===== src/rtl/sigma_fetch_queue.sv =====
// Sigma CPU instruction prefetch: sequential word reads into a DEPTH-entry FIFO,
// head presented with pre-decoded opcode/R/indirect fields, plus branch redirect/flush.
module sigma_fetch_queue #(
    parameter int ADDR_W     = 17,
    parameter int DATA_W     = 32,
    parameter int DEPTH      = 4,
    parameter int RESET_ADDR = 0
) (
    input  logic                       clock,
    input  logic                       reset,
    output logic                       mem_req,
    output logic [ADDR_W-1:0]          mem_addr,
    input  logic                       mem_ack,
    input  logic [DATA_W-1:0]          mem_data,
    input  logic                       redirect,
    input  logic [ADDR_W-1:0]          redirect_addr,
    output logic                       inst_valid,
    input  logic                       inst_ready,
    output logic [DATA_W-1:0]          inst_data,
    output logic [ADDR_W-1:0]          inst_addr,
    output logic [6:0]                 inst_opcode,
    output logic [3:0]                 inst_r,
    output logic                       inst_ia,
    output logic [$clog2(DEPTH):0]     count
);
    localparam int PTR_W = $clog2(DEPTH);
    localparam int CNT_W = PTR_W + 1;
    localparam logic [CNT_W-1:0]  DEPTH_C = CNT_W'(DEPTH);
    localparam logic [ADDR_W-1:0] RST_A   = ADDR_W'(RESET_ADDR);

    typedef enum logic [1:0] {S_IDLE, S_WAIT, S_DISCARD} state_t;

    state_t             state_q, state_d;
    logic [ADDR_W-1:0]  fp_q, fp_d, fp_inc;
    logic               req_d;
    logic [ADDR_W-1:0]  addr_d;
    logic               push, pop, has_space;
    logic [CNT_W-1:0]   count_next;
    logic [PTR_W-1:0]   wr_ptr, rd_ptr;
    logic [DATA_W-1:0]  data_mem [DEPTH];
    logic [ADDR_W-1:0]  addr_mem [DEPTH];

    // Head handshake: an entry transfers on a rising edge where inst_valid and
    // inst_ready are both high and redirect is low; a redirect cycle transfers nothing.
    assign inst_valid = (count != '0);
    assign pop        = inst_valid & inst_ready & ~redirect;
    assign push       = (state_q == S_WAIT) & mem_ack & ~redirect;
    assign count_next = redirect ? '0 : count + CNT_W'(push) - CNT_W'(pop);
    assign has_space  = (count_next < DEPTH_C);
    assign fp_inc     = fp_q + ADDR_W'(1);

    always_comb begin
        state_d = state_q;
        fp_d    = redirect ? redirect_addr : fp_q;
        req_d   = mem_req;
        addr_d  = mem_addr;
        case (state_q)
            S_IDLE: begin
                if (redirect) begin
                    req_d   = 1'b1;
                    addr_d  = redirect_addr;
                    state_d = S_WAIT;
                end else if (has_space) begin
                    req_d   = 1'b1;
                    addr_d  = fp_q;
                    state_d = S_WAIT;
                end
            end
            S_WAIT: begin
                if (mem_ack) begin
                    if (redirect) begin
                        addr_d = redirect_addr;
                    end else begin
                        fp_d = fp_inc;
                        if (has_space) begin
                            addr_d = fp_inc;
                        end else begin
                            req_d   = 1'b0;
                            state_d = S_IDLE;
                        end
                    end
                end else if (redirect) begin
                    state_d = S_DISCARD;
                end
            end
            S_DISCARD: begin
                // The stale request must complete before the redirect target goes out.
                if (mem_ack) begin
                    if (redirect) begin
                        addr_d  = redirect_addr;
                        state_d = S_WAIT;
                    end else if (has_space) begin
                        addr_d  = fp_q;
                        state_d = S_WAIT;
                    end else begin
                        req_d   = 1'b0;
                        state_d = S_IDLE;
                    end
                end
            end
            default: begin
                req_d   = 1'b0;
                state_d = S_IDLE;
            end
        endcase
    end

    always_ff @(posedge clock or posedge reset) begin
        if (reset) begin
            state_q  <= S_IDLE;
            fp_q     <= RST_A;
            mem_req  <= 1'b0;
            mem_addr <= RST_A;
            count    <= '0;
            wr_ptr   <= '0;
            rd_ptr   <= '0;
        end else begin
            state_q  <= state_d;
            fp_q     <= fp_d;
            mem_req  <= req_d;
            mem_addr <= addr_d;
            count    <= count_next;
            if (redirect) begin
                wr_ptr <= '0;
                rd_ptr <= '0;
            end else begin
                if (push) wr_ptr <= wr_ptr + PTR_W'(1);
                if (pop)  rd_ptr <= rd_ptr + PTR_W'(1);
            end
        end
    end

    always_ff @(posedge clock) begin
        if (push) begin
            data_mem[wr_ptr] <= mem_data;
            addr_mem[wr_ptr] <= mem_addr;
        end
    end

    // Fields read as zero whenever the FIFO is empty, so stale storage never leaks out.
    assign inst_data   = inst_valid ? data_mem[rd_ptr] : '0;
    assign inst_addr   = inst_valid ? addr_mem[rd_ptr] : '0;
    assign inst_ia     = inst_data[DATA_W-1];
    assign inst_opcode = inst_data[DATA_W-2 -: 7];
    assign inst_r      = inst_data[DATA_W-9 -: 4];
endmodule

===== config.mk =====
export PLATFORM = ihp-sg13g2
export DESIGN_NAME = sigma_fetch_queue
export DESIGN_NICKNAME = d
export VERILOG_FILES = /design/src/rtl/sigma_fetch_queue.sv
export SDC_FILE = /design/constraint.sdc
export NUM_CORES = 1
export LEC_CHECK = 0
export BUFFER_PORTS_ARGS = -buffer_cell sg13g2_buf_2
export CAP_MARGIN = 20
export CORE_MARGIN = 25
export CORE_UTILIZATION = 35
export DETAILED_ROUTE_END_ITERATION = 10
export SLEW_MARGIN = 20
export SYNTH_ARGS = -nofsm -noshare
export SYNTH_HDL_FRONTEND = slang
export SYNTH_SLANG_ARGS = --single-unit

===== constraint.sdc =====
create_clock -name clock -period 3.4 [get_ports clock]
set_input_delay 0.68 -clock clock [delete_from_list [all_inputs] [get_ports clock]]
set_output_delay 0.68 -clock clock [all_outputs]
set_load 0.01 [all_outputs]

== Yosys cells after proc, flatten, opt, wreduce, memory -nomap -nowiden ==
Memories as Yosys holds them, arrays and structs flattened.
Cells that the tools add are included.

* Register bits: 44
* Bits in latches: 0
* RAM bits: 196
* ROM bits: 0
* Input bits: 54
* Output and inout bits: 83
* Memories: 2

* Add/sub/neg operators: 5
* $mul: 0
* Div/mod/pow operators: 0
* Magnitude comparators: 1
* Equality and inequality tests: 12
* Shift operators: 0
* Muxes and demuxes: 36
* Bitwise gates (word level): 5
* Reductions and logical operators: 9

{| class="wikitable"
|+ Memory list
! name !! words !! width !! read ports !! clocked after memory_dff !! write ports !! line !! text
|-
| data_mem || 4 || 32 || 1 || 0 || 1 || 40 || <nowiki>logic [DATA_W-1:0] data_mem [DEPTH];</nowiki>
|-
| addr_mem || 4 || 17 || 1 || 0 || 1 || 41 || <nowiki>logic [ADDR_W-1:0] addr_mem [DEPTH];</nowiki>
|}

{| class="wikitable"
|+ Operator list
! cell !! count
|-
| $mux 17 || 11
|-
| $pmux 17 s3 || 1
|-
| $mux 32 || 1
|-
| $mux 2 || 11
|-
| $add 17x1->17 const B || 1
|-
| $ne 3x3->1 const B || 5
|-
| $mux 1 || 9
|-
| $ne 2x2->1 const B || 4
|-
| $reduce_and 4->1 || 2
|-
| $pmux 2 s3 || 1
|-
| $reduce_bool 3->1 || 2
|-
| $reduce_and 5->1 || 1
|-
| $add 2x1->2 const B || 2
|-
| $and 1x1->1 || 4
|-
| $reduce_bool 2->1 || 2
|-
| $add 3x1->3 || 1
|-
| $lt 3x3->1 const B || 1
|-
| $mux 3 || 1
|-
| $sub 3x1->3 || 1
|-
| $eq 2x1->1 const B || 1
|-
| $eq 2x2->1 const B || 1
|-
| $logic_not 2->1 || 1
|-
| $ne 2x1->1 const B || 1
|-
| $pmux 1 s2 || 1
|-
| 2 further kinds || 2
|}

== Longest topological paths before layout ==
* Word-level depth: 11
* Depth in mapped cells: 10

== Worst setup path before layout ==
OpenSTA, ideal clock, no wires.

* Path type: register to output
* From: register rd_ptr[0]
* To: output inst_opcode[0]
* Data arrival time: 1.128 ns
* Required time: 2.720 ns
* Slack: 1.592 ns
* Cell stages (with the launch flop): 6
* Path buffers: 3
* Cell sequence: dfrbpq_1 buf_1 buf_1 mux4_1 and2_1 buf_1

* Word-level cells in the longest chain between the ends: 2

{| class="wikitable"
|+ Ends and longest elaborated chain
! element !! line !! text
|-
| start: declaration || 39 || <nowiki>logic [PTR_W-1:0] wr_ptr, rd_ptr;</nowiki>
|-
| start signal: assignment || 128 || <nowiki>if (pop) rd_ptr <= rd_ptr + PTR_W'(1);</nowiki>
|-
| $mem_v2 4x32 || - ||
|-
| $mux 32 || 141 || <nowiki>assign inst_data = inst_valid ? data_mem[rd_ptr] : '0;</nowiki>
|-
| end: declaration || 21 || <nowiki>output logic [6:0] inst_opcode,</nowiki>
|}

No other way between the ends.

== Final worst setup path ==
* From: register rd_ptr[0]
* To: output inst_data[25]

* Word-level cells in the longest chain between the ends: 2

{| class="wikitable"
|+ Ends and longest elaborated chain
! element !! line !! text
|-
| $mem_v2 4x32 || - ||
|-
| $mux 32 || 141 ||
|-
| end: declaration || 19 || <nowiki>output logic [DATA_W-1:0] inst_data,</nowiki>
|}

No other way between the ends.

==> metrics.cfg <==
[synthesis]
yosys_most_used_dff=dfrbpq_1
synth_area_um2=20800
ys_seq_area_share_pct=56.4
ys_ff_latch=240
syn_area_per_cell_um2=24.8
syn_inst=840
yosys.area.top_type_share_pct=56.4
synth_top_area_cell=dfrbpq_1
ys_warn_count=1
synth.distinct_cells=32
synth_area_leaders=dfrbpq_1 (56%), mux2_1 (20%), mux4_1 (9.0%), and2_1 (2.3%), buf_1 (1.5%)

[place]
gp_congestion=0.537
pre_cts_slack_ns=1.04
dp_cells=1169
dp_hpwl_mm=29.0
io_buffers=136

[clock_network]
htree_num_levels=3
cts_inserted_buffers=39
cts_tree=done
path_clk_slew_ns=0.03
clock_tree.buffer_depth=3
cts.sinks=240
clk_latency_ns=0.29
cts_setup_buffers=0
cts_resized=0
cts-root-buf=buf_8
ctsHoldBuffers=0

[global_routing]
overflow=0
grt_pass1_wl_mm=57.8
grt_start_max_net_pins=9
grt_pass1_vias=7839
grt_use_total_pct=5.83
antenna_found_initial=0

[timing]
timing.fmax_mhz=409
slew_violations=0
period_share_pct=71.9
fin_ws_ns=0.954
slew_headroom_pct=80.4
finalClockSkew_ns=0.00678
max_slew.worst_pin.slew_ns=0.492
rsz0062_at_grt=no
tns_ns=0
min_period_ns=2.45
hold_viol_final=0
fanout_violations=0
setup_viol=0

[routing]
drc=0
wl_per_cell_um=31.4
drtPass1Iterations=4
via_per_inst=5.71
antenna_left=0
wl_mm=38.0
drtIter0Drc=249
dr_total_vias=6915

[floorplan]
start_util_pct=35.4
rows=64
design.portCount=137
dieWidth_um=294
core_um2=58900
dieHeight_um=294
die-area_um2=86400
tapCellCount=0

[setup_path]
cp.buffers_inverters=3
max_stage_delay_ns=0.39
startpoint=rd_ptr[0]
end_kind=output port
crit_cells=5
cp-endpoint=inst_data[25]
r2r-end=mem_addr[9]
r2r-start=state_q[1]
worst-path-max-fanout=8
critPathArrivalTime_ns=1.77
cp_slowest_cell=buf_1
worstPathCellList=buf_2 -> buf_1 -> mux4_1 -> and2_1 -> buf_2
critPathTopFamily=buffers and inverters
r2r_cells=8
reg2reg_slack_ns=1.50
timing.critical_path.mode_cell=buf_2
worstSetupPathType=flop to output port
cp.required_ns=2.72
start_kind=flop

[status]
status=finished clean

[layout]
drive_gt1_share_pct=15.1
instances_no_fill=1210
multi_input_area_um2=8130
area_growth_pct=19.6
antenna_cells=0
nets=1264
final-seq-area_um2=11800
fill_cells=3423

[pwr]
power_density_nw_per_um2=381
p_leak_nw=2290
vdd_drop_max_uv=4550

[worst_hold_path]
hold_class=flop to flop
whs_path_depth=1

[run]
max-cap-violations=0

[metal layers]
metal	GRT usage [%]	routed length, µm	share of wire, %	vias up
Metal1	-	-	-	3769
Metal2	13.5	19800	52	3123
Metal3	10.2	18100	48	23
Metal4	0	98	0.26	0
Metal5	0	0	0	-
[power breakdown]
| part | switching (mW) | internal [mW] |
|---|---|---|
| Clock | 0.821 | 1.56 |
| Sequential | 0.362 | 5.01 |
| Combinational | 0.659 | 1.08 |
| Total | 1.84 | 7.65 |
[cell usage after synthesis, drive strengths merged, types with 4 or more instances]
cell type / count
and2: 52
nand3: 12
o21ai: 20
a21oi: 18
nor2: 18
nand4: 8
nand3b: 4
xor2: 6
xnor2: 14
inv: 27
nor2b: 4
mux2: 229
mux4: 49
dfrbpq: 240
nor3: 12
nand2: 22
nand2b: 7
buf: 78
nor4: 7
[layout make-up]
| class | instances | area share [%] |
|---|---|---|
| tie cells | 196 | 5.71 |
| repair buffers | 212 | 7.18 |
| inverters | 27 | 0.590 |
| multi-input cells | 494 | 32.6 |
| clock buffers | 41 | 6.68 |
| flip-flops and latches | 240 | 47.2 |
[how the worst min path moves through the flow]
| stage | startpoint | to | slack [ns] |
|---|---|---|---|
| 3_5_place_dp | fp_q[14] | fp_q[14] | 0.30 |
| 2_1_floorplan | fp_q[14] | fp_q[14] | 0.27 |
| 5_1_grt | addr_mem[3][15] | addr_mem[3][15] | 0.32 |
| 6_report | fp_q[14] | fp_q[14] | 0.30 |
| 3_3_place_gp | fp_q[14] | fp_q[14] | 0.29 |
| 4_1_cts | fp_q[14] | fp_q[14] | 0.30 |
[sequential cells by signal, summed over array words and instances, names as in the netlist]
register,count
data_mem,128
addr_mem,68
fp_q,17
mem_addr,17
count,3
rd_ptr,2
state_q,2
wr_ptr,2
mem_req,1
[worst register-to-register path, stage delays in order, from the launching register on]
cell	delay, ns
dfrbpq_1	0.23
nand3b_1	0.25
buf_1	0.18
nand2_1	0.06
nand4_1	0.27
nand2_1	0.10
buf_1	0.23
buf_1	0.25
mux2_1	0.20
[cell families (layout without fill, tap and decap cells)]
logic type | count (synthesis) | count (layout) | share of synthesized area (%)
AOI/OAI and AO/OA | 42 | 42 | 1.91
other | 1 | 196 | 0.0348
xor gates and xnor gates | 20 | 20 | 1.39
muxes | 278 | 278 | 28.9
and+or+nand+nor | 154 | 154 | 6.82
DFF | 240 | 240 | 56.4
buffers and inverters | 105 | 280 | 4.50
[layout by cell type (no fill, tap or decap), types with 4 or more instances in the layout]
cell        n
buf_8       9
dfrbpq_1  240
mux2_1    229
inv_1      27
nor3_1     10
buf_2     138
nor2b_1     4
mux4_1     49
nand3_1    12
xnor2_1    14
nor2_1     18
nand3b_1    4
buf_16     32
tiehi     196
nand2_1    22
and2_1     52
xor2_1      6
nor4_1      6
o21ai_1    20
nand4_1     8
a21oi_1    18
nand2b_1    6
buf_1      74
[metrics by stage]
step                      area (µm²)  hold slack, ns  util [%]  total power, mW
after detailed placement       23200           0.297      39.5             7.19
after global placement         23200           0.292      39.5             7.16
final                          24900           0.302      42.3             9.49
after CTS                      24900           0.304      42.3             9.59
after global routing           24900           0.323      42.3             9.91
after floorplan                22200           0.274         -             6.58
Note: power is estimated with default switching activity, not from simulation.
